**config.mk**
```make
export PLATFORM = asap7
export DESIGN_NAME = serial_subtractor_16
export DESIGN_NICKNAME = d
export VERILOG_FILES = /design/src/rtl/serial_subtractor_16.sv
export SDC_FILE = /design/constraint.sdc
export NUM_CORES = 1
export LEC_CHECK = 0
export ABC_AREA = 1
export BUFFER_PORTS_ARGS = -buffer_cell BUFx2_ASAP7_75t_R
export CAP_MARGIN = 20
export CORE_MARGIN = 2.5
export CORE_UTILIZATION = 55
export CORNER = TC
export CTS_CLUSTER_SIZE = 25
export DETAILED_ROUTE_END_ITERATION = 6
export PLACE_DENSITY = 0.9
export SLEW_MARGIN = 10
export SYNTH_ARGS = -nofsm -noshare
export SYNTH_HDL_FRONTEND = slang
export SYNTH_SLANG_ARGS = --single-unit
```
**constraint.sdc**
```tcl
# times in ps, capacitances in fF
create_clock -name clk -period 560 [get_ports clk]
set_clock_uncertainty 15 [all_clocks]
set_input_delay 112 -clock clk [delete_from_list [all_inputs] [get_ports clk]]
set_output_delay 112 -clock clk [all_outputs]
set_load 0.5 [all_outputs]
```
**src/rtl/serial_subtractor_16.sv**
```systemverilog
// Multi-cycle x - y: a DIGIT_W-bit borrow slice reused over WIDTH/DIGIT_W cycles, LSB first.
// Result and flags are registered on entry to DONE and held until the next one.
//
//   state  | meaning
//   IDLE   | waiting for start, outputs hold the last result (or reset values)
//   RUN    | one digit subtracted per cycle, then one cycle to publish the result
//   DONE   | result valid; a new start is accepted here as well
module serial_subtractor_16 #(
  parameter int WIDTH   = 16,
  parameter int DIGIT_W = 1
) (
  input  logic             clk,
  input  logic             rst_n,
  input  logic             start,
  input  logic [WIDTH-1:0] x,
  input  logic [WIDTH-1:0] y,
  output logic             busy,
  output logic             done,
  output logic [WIDTH-1:0] diff,
  output logic             bout,
  output logic             ovfl,
  output logic             zero
);

  localparam int N  = WIDTH / DIGIT_W;
  localparam int CW = $clog2(N + 1);
  localparam logic [CW-1:0] LAST = CW'(N);

  typedef enum logic [1:0] {S_IDLE, S_RUN, S_DONE} state_t;

  state_t r_state, w_state_next;
  logic   w_accept, w_finish;

  logic [WIDTH-1:0]         r_x_sh, r_y_sh, r_diff_sh;
  logic [CW-1:0]            r_count;
  logic                     r_borrow;
  logic                     r_x_msb, r_y_msb;
  logic [DIGIT_W:0]         w_sub;
  logic [WIDTH+DIGIT_W-1:0] w_diff_cat;
  logic [WIDTH-1:0]         w_diff_shift;

  always_ff @(posedge clk or negedge rst_n) begin
    if (!rst_n) r_state <= S_IDLE;
    else        r_state <= w_state_next;
  end

  always_comb begin
    w_state_next = r_state;
    w_accept     = 1'b0;
    w_finish     = 1'b0;
    case (r_state)
      S_IDLE, S_DONE: begin
        if (start) begin
          w_state_next = S_RUN;
          w_accept     = 1'b1;
        end
      end
      S_RUN: begin
        // all N digits are in diff_sh once count reaches N; this cycle publishes them
        if (r_count == LAST) begin
          w_state_next = S_DONE;
          w_finish     = 1'b1;
        end
      end
      default: w_state_next = S_IDLE;
    endcase
  end

  assign busy = (r_state == S_RUN);
  assign done = (r_state == S_DONE);

  assign w_sub = {1'b0, r_x_sh[DIGIT_W-1:0]} - {1'b0, r_y_sh[DIGIT_W-1:0]}
               - {{DIGIT_W{1'b0}}, r_borrow};
  assign w_diff_cat   = {w_sub[DIGIT_W-1:0], r_diff_sh};
  assign w_diff_shift = w_diff_cat[WIDTH+DIGIT_W-1:DIGIT_W];

  always_ff @(posedge clk or negedge rst_n) begin
    if (!rst_n) begin
      r_x_sh    <= '0;
      r_y_sh    <= '0;
      r_diff_sh <= '0;
      r_count   <= '0;
      r_borrow  <= 1'b0;
      r_x_msb   <= 1'b0;
      r_y_msb   <= 1'b0;
      diff      <= '0;
      bout      <= 1'b0;
      ovfl      <= 1'b0;
      zero      <= 1'b0;
    end else if (w_accept) begin
      r_x_sh    <= x;
      r_y_sh    <= y;
      r_diff_sh <= '0;
      r_count   <= '0;
      r_borrow  <= 1'b0;
      r_x_msb   <= x[WIDTH-1];
      r_y_msb   <= y[WIDTH-1];
    end else if (w_finish) begin
      diff <= r_diff_sh;
      bout <= r_borrow;
      ovfl <= (r_x_msb != r_y_msb) && (r_diff_sh[WIDTH-1] != r_x_msb);
      zero <= (r_diff_sh == '0);
    end else if (busy) begin
      r_x_sh    <= r_x_sh >> DIGIT_W;
      r_y_sh    <= r_y_sh >> DIGIT_W;
      r_diff_sh <= w_diff_shift;
      r_borrow  <= w_sub[DIGIT_W];
      r_count   <= r_count + 1'b1;
    end
  end

endmodule
```
==> results of run 1 <==
[metal layers]
metal | wire [um] | global-route usage, % | vias up
M2 | 331 | 10.6 | 1894
M5 | 30 | 1.79 | 0
M4 | 132 | 3.19 | 28
M7 | 0 | 0 | -
M3 | 464 | 10.4 | 193
M1 | - | - | 1316
M6 | 0 | 0 | 0
[where the power goes]
part	internal (mW)	leakage [nW]	total, mW	switching (mW)
clock	0.0363	1.71	0.0947	0.0584
combinational	0.129	26.1	0.296	0.167
sequential	0.234	12.3	0.298	0.0639
[critical path, delay by kind of cell, from the launching register on]
family / cells / cell delay [ps]
compound gates: 2 / 33
buf+inv: 1 / 60
flops: 1 / 91
simple gates: 3 / 128
[cells by family (layout without fill, tap and decap cells)]
kind of cell,Yosys count,after routing,synth area share (%)
AO/OA/AOI/OAI,111,111,22.2
AND/OR/NAND/NOR,99,99,17.7
flip-flops,77,77,52.8
buffers and inverters,63,119,6.96
other,1,77,0.0791
XOR/XNOR,1,1,0.290
[registers in the layout, summed over array words and instances, names as in the netlist]
| signal | cells |
|---|---|
| diff | 16 |
| r_diff_sh | 16 |
| r_x_sh | 16 |
| r_y_sh | 16 |
| r_count | 5 |
| r_state | 2 |
| bout | 1 |
| ovfl | 1 |
| r_borrow | 1 |
| r_x_msb | 1 |
| r_y_msb | 1 |
| zero | 1 |
[worst paths after layout]
path | endpoint | depth (start not counted) | start
worst max register to register | r_y_sh[5]$_DFFE_PN0P_ | 6 | r_count[0]$_DFFE_PN0P_
worst min-delay path | diff[13]$_DFFE_PN0P_ | 1 | rst_n
worst min register to register | r_y_sh[10]$_DFFE_PN0P_ | 1 | r_y_sh[10]$_DFFE_PN0P_
worst max-delay path | r_y_sh[5]$_DFFE_PN0P_ | 6 | r_count[0]$_DFFE_PN0P_
min in group clk | r_y_sh[10]$_DFFE_PN0P_ | 1 | r_y_sh[10]$_DFFE_PN0P_
max in group asynchronous | r_y_sh[11]$_DFFE_PN0P_ | 2 | rst_n
[cell type report]
class | count | area [um^2] | area share, %
multi-input cells | 211 | 22.2 | 34.3
clock buffers | 12 | 1.14 | 1.75
clock inverters | 4 | 0.350 | 0.540
tie cells | 77 | 3.37 | 5.20
well taps | 72 | 2.10 | 3.24
repair buffers | 60 | 4.56 | 7.04
inverters | 43 | 1.90 | 2.92
flip-flops and latches | 77 | 29.2 | 45.0
[cells in the final DEF, fill, tap and decap left out, types with 2 or more instances in the layout]
master / count
AND2x2: 6
AND3x1: 4
AO21x1: 30
AOI21x1: 3
BUFx10: 2
BUFx2: 65
BUFx3: 3
BUFx6f: 2
DFFASRHQNx1: 77
INVx1: 42
INVx4: 2
NAND2x1: 43
NAND3x1: 5
NOR2x1: 31
NOR3x1: 6
OA21x2: 23
OAI21x1: 37
OAI22x1: 18
TIEHIx1: 77
[metrics by stage]
step	hold WS [ps]	instance area, um^2	util (%)
after floorplan	38.2	58.6	-
after global placement	40.6	63.3	65.6
after detailed placement	40.7	63.3	65.6
after CTS	35.8	64.8	67.1
after global routing	32.3	64.8	67.1
final	35.3	64.8	67.1
==> metrics, run 1 <==
status=finished clean; post-route setup TNS=0 ps; CTS root buf=BUFx2; Cells after DPL=540; DIE HEIGHT=roughly 15 um; clk buf depth=2; CP max-delay cell=DFFASRHQNx1; largest net degree at the start of global routing=58; critical-path cell list=NAND2x1, OAI21x1, NAND2x2, BUFx6f, NAND2x1, OAI21x1; DIE AREA=between 200 and 250 um^2; DR vias/cell=6.17; antenna viol nets, final=0; HP Class=in -> async; Routed WL=958 um; Non-Filler Instances=approximately 560; Hold Buf Count CTS=0; RePlAce Congestion=0.504; Max Cap Viol=0; htree depth=3; io pins=56; # fillers=469; post-route worst setup slack=201 ps; endpoints failing hold=0; Starting DRT DRC Count=just under 100; CP peak stage delay=91 ps; Slew HR=35.4%; Mean Syn Cell Area=0.157 um^2; TritonCTS buffer count=9; core area=just under 100 um^2; asr flop ratio synth=100%; Area Overhead vs Synth=17.2%; row cnt=36; final setup violation count=0; vias in the first global route=roughly 3300; first-pass GRT wire length=1590 um; Post-CTS Setup Bufs=0; Setup crit end kind=flop; DR DRC count=0; worst skew pair latency=66 ps; fmax=around 2800 MHz; post-cts sizing count=0; I/O Buffers=55; unrepaired setup endpoints after global routing=false; Synth area leader=DFFASRHQNx1; CTS clk-pin slew, worst paths=41 ps; Vias=3431; Synth Flop Type=DFFASRHQNx1; DR pass1 iterations=4; CTS sink cnt=just under 80; min Tclk post-route=between 300 and 400 ps; peak supply drop=4660 uV; WP data required=590 ps; total design power=689 uW; Setup crit start kind=flop; Final nets=between 500 and 600; CP Data Arrival Time=389 ps; DR WL/cell=between 1.5 and 2 um; GRT overflow=0; critical path type=reg -> reg; synthesized cell area=55.3 um^2; DIE WIDTH=15.0 um; most frequent cells after synthesis=DFFASRHQNx1, NAND2x1, INVx1; share of cells above drive strength 1=22.9%; post-synthesis sequential area ratio=52.8%; worst reg2reg setup slack=201 ps; Post-Synthesis Cells=352; # diodes=0; Worst Path Max Fanout=32; Pwr per Cell Area=roughly 11000 nW/um^2; Slew Limit Fails=0; Least-Margin Pin Slew=between 200 and 250 ps; Final HPWL DP=roughly 730 um; most common cell in the synthesized netlist=DFFASRHQNx1; TritonCTS clock tree=built; Post-Place Setup Slack=178 ps; Pleak=between 40 and 50 nW; total track usage=5.27%; Synth warnings=1; Yosys reg bits=77; Synth top area share=52.8%; Tcrit/Tclk final=64.1%; Initial Util=57.2%; count of different cell masters after synthesis=24; synth top area cells=DFFASRHQNx1, OAI21x1, NAND2x1
No activity file was read; power rests on OpenSTA's default activity.
==> run 2: changes to the inputs <==
ABC_AREA = 0   (was 1)
CORE_UTILIZATION = 52   (was 55)
clock period = 310 ps   (was 560 ps; I/O delays follow)
==> metrics, run 2 <==
design area=62.7 um^2; asr flop ratio synth=100%; CP Data Arrival Time=about 220 ps; first-pass GRT wire length=~1600 um; Pleak=39.3 nW; htree depth=3; CTS root buf=BUFx2; Routed WL=987 um; io pins=56; most frequent cells in the layout=DFFASRHQNx1, TIEHIx1, BUFx2; synth top area cells=DFFASRHQNx1, AO32x1, INVx1; Least-Margin Pin Slew=114 ps; row cnt=36; DR pass1 iterations=4; share of cells above drive strength 1=28.9%; GRT overflow=0; Synth area leader=DFFASRHQNx1; post-synthesis sequential area ratio=56.3%; Non-Filler Instances=546; Setup crit end kind=output port; total track usage=5.23%; CP top delay family=flip-flops; DIE AREA=224 um^2; post-cts sizing count=0; Starting DRT DRC Count=76; Synth top area share=between 50% and 60%; routing usage on M3=9.90%; DIE WIDTH=15.0 um; Slew HR=64.3%; gr busiest metal=M2; worst skew pair latency=66 ps; largest net degree at the start of global routing=approximately 80; Tcrit/Tclk final=94.3%; Cells after DPL=524; Yosys reg bits=77; synthesized cell area=51.8 um^2; Initial Util=53.7%; Critical Path Stages=3; critical path type=reg -> out; Post-Synthesis Cells=roughly 330; Area Overhead vs Synth=21.0%; TritonCTS clock tree=built; antenna viol nets, final=0; clk buf depth=2; Setup crit start kind=flop; Final HPWL DP=around 730 um; Vias=3525; DR DRC count=0; fmax=3420 MHz; vias in the first global route=3225; most frequent cells after synthesis=DFFASRHQNx1, INVx1, AO32x1; Mean Syn Cell Area=approximately 0.16 um^2; routing usage on M4=~3.5%; final setup violation count=0; Synth warnings=1; DIE HEIGHT=roughly 15 um; CP max-delay cell=DFFASRHQNx1; CTS sink cnt=77; DR vias/cell=between 6 and 7; Worst Path Max Fanout=6; CP peak stage delay=82 ps; TritonCTS buffer count=9; most common cell in the synthesized netlist=DFFASRHQNx1; GR Util M2=10.8%; peak supply drop=7580 uV; Synth Flop Type=DFFASRHQNx1; I/O Buffers=55; total design power=1.36 mW; Slew Limit Fails=0; HP Class=in -> async; WP buf/inv=2; RePlAce Congestion=0.529; # fillers=448; core area=96.6 um^2; DR WL/cell=1.81 um; unrepaired setup endpoints after global routing=false; cell area after placement=60.6 um^2; critical-path cell list=INVx1, AND2x2, BUFx2; FF-to-FF path depth=4; min Tclk post-route=slightly below 300 ps; post-route setup TNS=0 ps; Final nets=504; Pwr per Cell Area=between 20000 and 25000 nW/um^2; status=finished clean; # diodes=0; endpoints failing hold=0; Max Cap Viol=0; CTS clk-pin slew, worst paths=about 36 ps; WP data required=233 ps; count of different cell masters after synthesis=31
## run 2: changes by cell type after synthesis, moves of 6 or more
| cell | delta |
|---|---|
| NOR2x1 | -29 |
| NOR3x1 | -6 |
| INVx1 | +16 |
| NAND2x1 | -23 |
| AO32x1 | +30 |
| OAI22x1 | -17 |
| OR3x1 | +17 |
| BUFx2 | +8 |
| OA21x2 | -6 |
| AO21x1 | -7 |
| AO21x2 | +12 |
| OAI21x1 | -20 |
## run 2: repair_timing
| item | 4_1_cts | 5_1_grt |
|---|---|---|
| hold buffers | 3 | 0 |
| endpoints found under the setup margin | 0 | 1 |
| hold endpoints to repair | 6 | 0 |
| setup buffers | 0 | 3 |
## run 2: cell families (layout without fill, tap and decap cells)
logic type	Yosys count	count (layout)	synth area share (%)
AO/OA/AOI/OAI	108	108	22.8
buffers and inverters	81	148	8.95
flip-flops	77	77	56.3
AND/OR/NAND/NOR	60	60	10.6
XOR/XNOR	4	4	1.24
other	1	77	0.0844
## run 2: layout make-up
type	instances	area, um^2	share of cell area, %
flip-flops and latches	77	29.2	46.5
multi-input cells	172	18.0	28.6
repair buffers	74	5.92	9.44
tie cells	77	3.37	5.37
inverters	58	2.54	4.05
well taps	72	2.10	3.35
clock buffers	14	1.49	2.37
clock inverters	2	0.146	0.233
## run 2: worst paths after layout
check | to | slack (ps) | startpoint
min in group clk | r_x_msb$_DFFE_PN0P_ | 12 | x[15]
max in group asynchronous | r_x_sh[4]$_DFFE_PN0P_ | 223 | rst_n
worst max-delay path | busy | 18 | r_state[0]$_DFFE_PN0P_
worst min-delay path | diff[12]$_DFFE_PN0P_ | 10 | rst_n
worst min register to register | ovfl$_DFFE_PN0P_ | 41 | ovfl$_DFFE_PN0P_
worst max register to register | diff[11]$_DFFE_PN0P_ | 20 | r_count[2]$_DFFE_PN0P_
## run 2: worst register-to-register path, stage by stage (launching register included)
cell	delay (ps)
DFFASRHQNx1	77
AND4x2	50
AND4x2	61
BUFx3	42
OA21x2	28
## run 2: metrics by stage
step	hold WS [ps]	worst slack, ps	utilization [%]
after floorplan	25.8	27.3	-
after global placement	43.5	34.2	62.7
after detailed placement	43.8	28.8	62.7
after CTS	10.9	2.48	64.7
after global routing	6.02	6.07	64.9
final	9.95	17.5	64.9
## run 2: routing by layer
| layer | wire, um | vias to the layer above |
|---|---|---|
| M7 | 0 | - |
| M3 | 468 | 291 |
| M4 | 162 | 36 |
| M2 | 321 | 1870 |
| M6 | 0 | 0 |
| M1 | - | 1328 |
| M5 | 33 | 0 |
## run 2: power by group
part	leakage, nW	switching (mW)	internal (mW)
sequential	12.8	0.0882	0.475
combinational	24.6	0.294	0.319
clock	1.93	0.0980	0.0831
==> run 3: changes to the inputs <==
CORE_UTILIZATION = 54   (was 52)
CTS_BUF_LIST = BUFx8_ASAP7_75t_R   (was default)
PLACE_DENSITY = 0.92   (was 0.9)
==> metrics, run 3 (same netlist as run 2, synthesis figures left out) <==
DIE WIDTH=between 10 and 15 um; HP Class=in -> async; Setup crit end kind=flop; CP Data Arrival Time=322 ps; routed wire length on M3=480 um; Initial Util=a little under three fifths; Pwr per Cell Area=22200 nW/um^2; CTS root buf=BUFx8; endpoints failing hold=0; unrepaired setup endpoints after global routing=false; DR DRC count=0; DIE AREA=219 um^2; Area Overhead vs Synth=20.7%; row cnt=35; WP data required=331 ps; status=finished clean; TritonCTS clock tree=built; clk buf depth=2; post-route setup TNS=0 ps; Least-Margin Pin Slew=122 ps; critical path type=reg -> reg; RePlAce Congestion=0.523; Routed WL=993 um; M4 WL=around 150 um; Non-Filler Instances=537; TritonCTS buffer count=9; critical path startpoint=r_count[2]$_DFFE_PN0P_; DR WL/cell=between 1.5 and 2 um; DIE HEIGHT=~15 um; worst reg2reg setup slack=9 ps; Worst Path Max Fanout=33; DR vias/cell=roughly 6.6; min Tclk post-route=301 ps; GRT overflow=0; post-cts sizing count=0; CTS clk-pin slew, worst paths=15 ps; Tcrit/Tclk final=97.2%; Vias=3550; largest net degree at the start of global routing=64; share of cells above drive strength 1=27.6%; Starting DRT DRC Count=158; peak supply drop=slightly above 7000 uV; Final HPWL DP=719 um; I/O Buffers=55; Pleak=39.2 nW; core area=between 90 and 100 um^2; htree depth=3; antenna viol nets, final=0; # diodes=0; Post-CTS Setup Bufs=0; Slew HR=61.9%; most frequent cells in the layout=DFFASRHQNx1, TIEHIx1, INVx1; fmax=3320 MHz; total design power=~1.4 mW; DR pass1 iterations=4; Critical R2R Capture=r_y_sh[15]$_DFFE_PN0P_; final setup violation count=0; worst skew pair latency=between 50 and 60 ps; crit path to=r_y_sh[15]$_DFFE_PN0P_; Setup crit start kind=flop; R2R Path Start=r_count[2]$_DFFE_PN0P_; M2 wire length=331 um; first-pass GRT wire length=1610 um; total track usage=5.61%; Max Cap Viol=0; vias in the first global route=3240; io pins=56; Cells after DPL=520; Slew Limit Fails=0; FF-to-FF path depth=4; Final Util=68.1%; highest routed layer=M5; CTS sink cnt=77; Final nets=497
-- run 3: metrics by stage --
stage | hold slack, ps | cell area [um^2] | setup WS (ps)
2_1_floorplan | 25.8 | 55.2 | 27.3
3_3_place_gp | 45.7 | 60.2 | 14.5
3_5_place_dp | 45.6 | 60.2 | 8.76
4_1_cts | 13.8 | 62.5 | 8.69
5_1_grt | 13.9 | 62.5 | 0.629
6_report | 12.8 | 62.5 | 8.82
-- run 3: area by class of cell --
cell class	count	area, um^2
Clock buffer	11	1.92
Clock inverter	5	0.306
Fill cell	436	29.3
Inverter	58	2.54
Multi-Input combinational cell	172	18.0
Sequential cell	77	29.2
Tap cell	70	2.04
Tie cell	77	3.37
Timing Repair Buffer	67	5.22
-- run 3: timing repair --
item	4_1_cts	5_1_grt
endpoints found under the hold margin	14	0
setup endpoints to repair	0	0
hold buffers	1	0
-- run 3: how the worst min path moves through the flow --
stage / startpoint / slack, ps / cells past startpoint / end
6_report: rst_n / 13 / 2 / diff[10]$_DFFE_PN0P_
5_1_grt: rst_n / 14 / 2 / diff[10]$_DFFE_PN0P_
4_1_cts: rst_n / 14 / 2 / diff[10]$_DFFE_PN0P_
3_5_place_dp: ovfl$_DFFE_PN0P_ / 46 / 1 / ovfl$_DFFE_PN0P_
3_3_place_gp: ovfl$_DFFE_PN0P_ / 46 / 1 / ovfl$_DFFE_PN0P_
2_1_floorplan: rst_n / 26 / 0 / bout$_DFFE_PN0P_
-- run 3: routing by layer --
metal / vias up / GRT usage [%]
M1: 1314 / -
M2: 1917 / 11.9
M3: 289 / 10.7
M4: 30 / 3.17
M5: 0 / 1.86
M6: 0 / 0
M7: - / 0
-- run 3: critical path, cell delays in order, from the launching register on --
cell	delay [ps]
DFFASRHQNx1	70
AND4x2	50
AO211x2	32
AND2x2	64
AO32x1	46
-- run 3: where the power goes --
group	switching, mW	leakage [nW]	internal (mW)
combinational	0.292	23.5	0.304
clock	0.102	2.91	0.124
sequential	0.0886	12.8	0.479
total	0.483	39.2	0.908
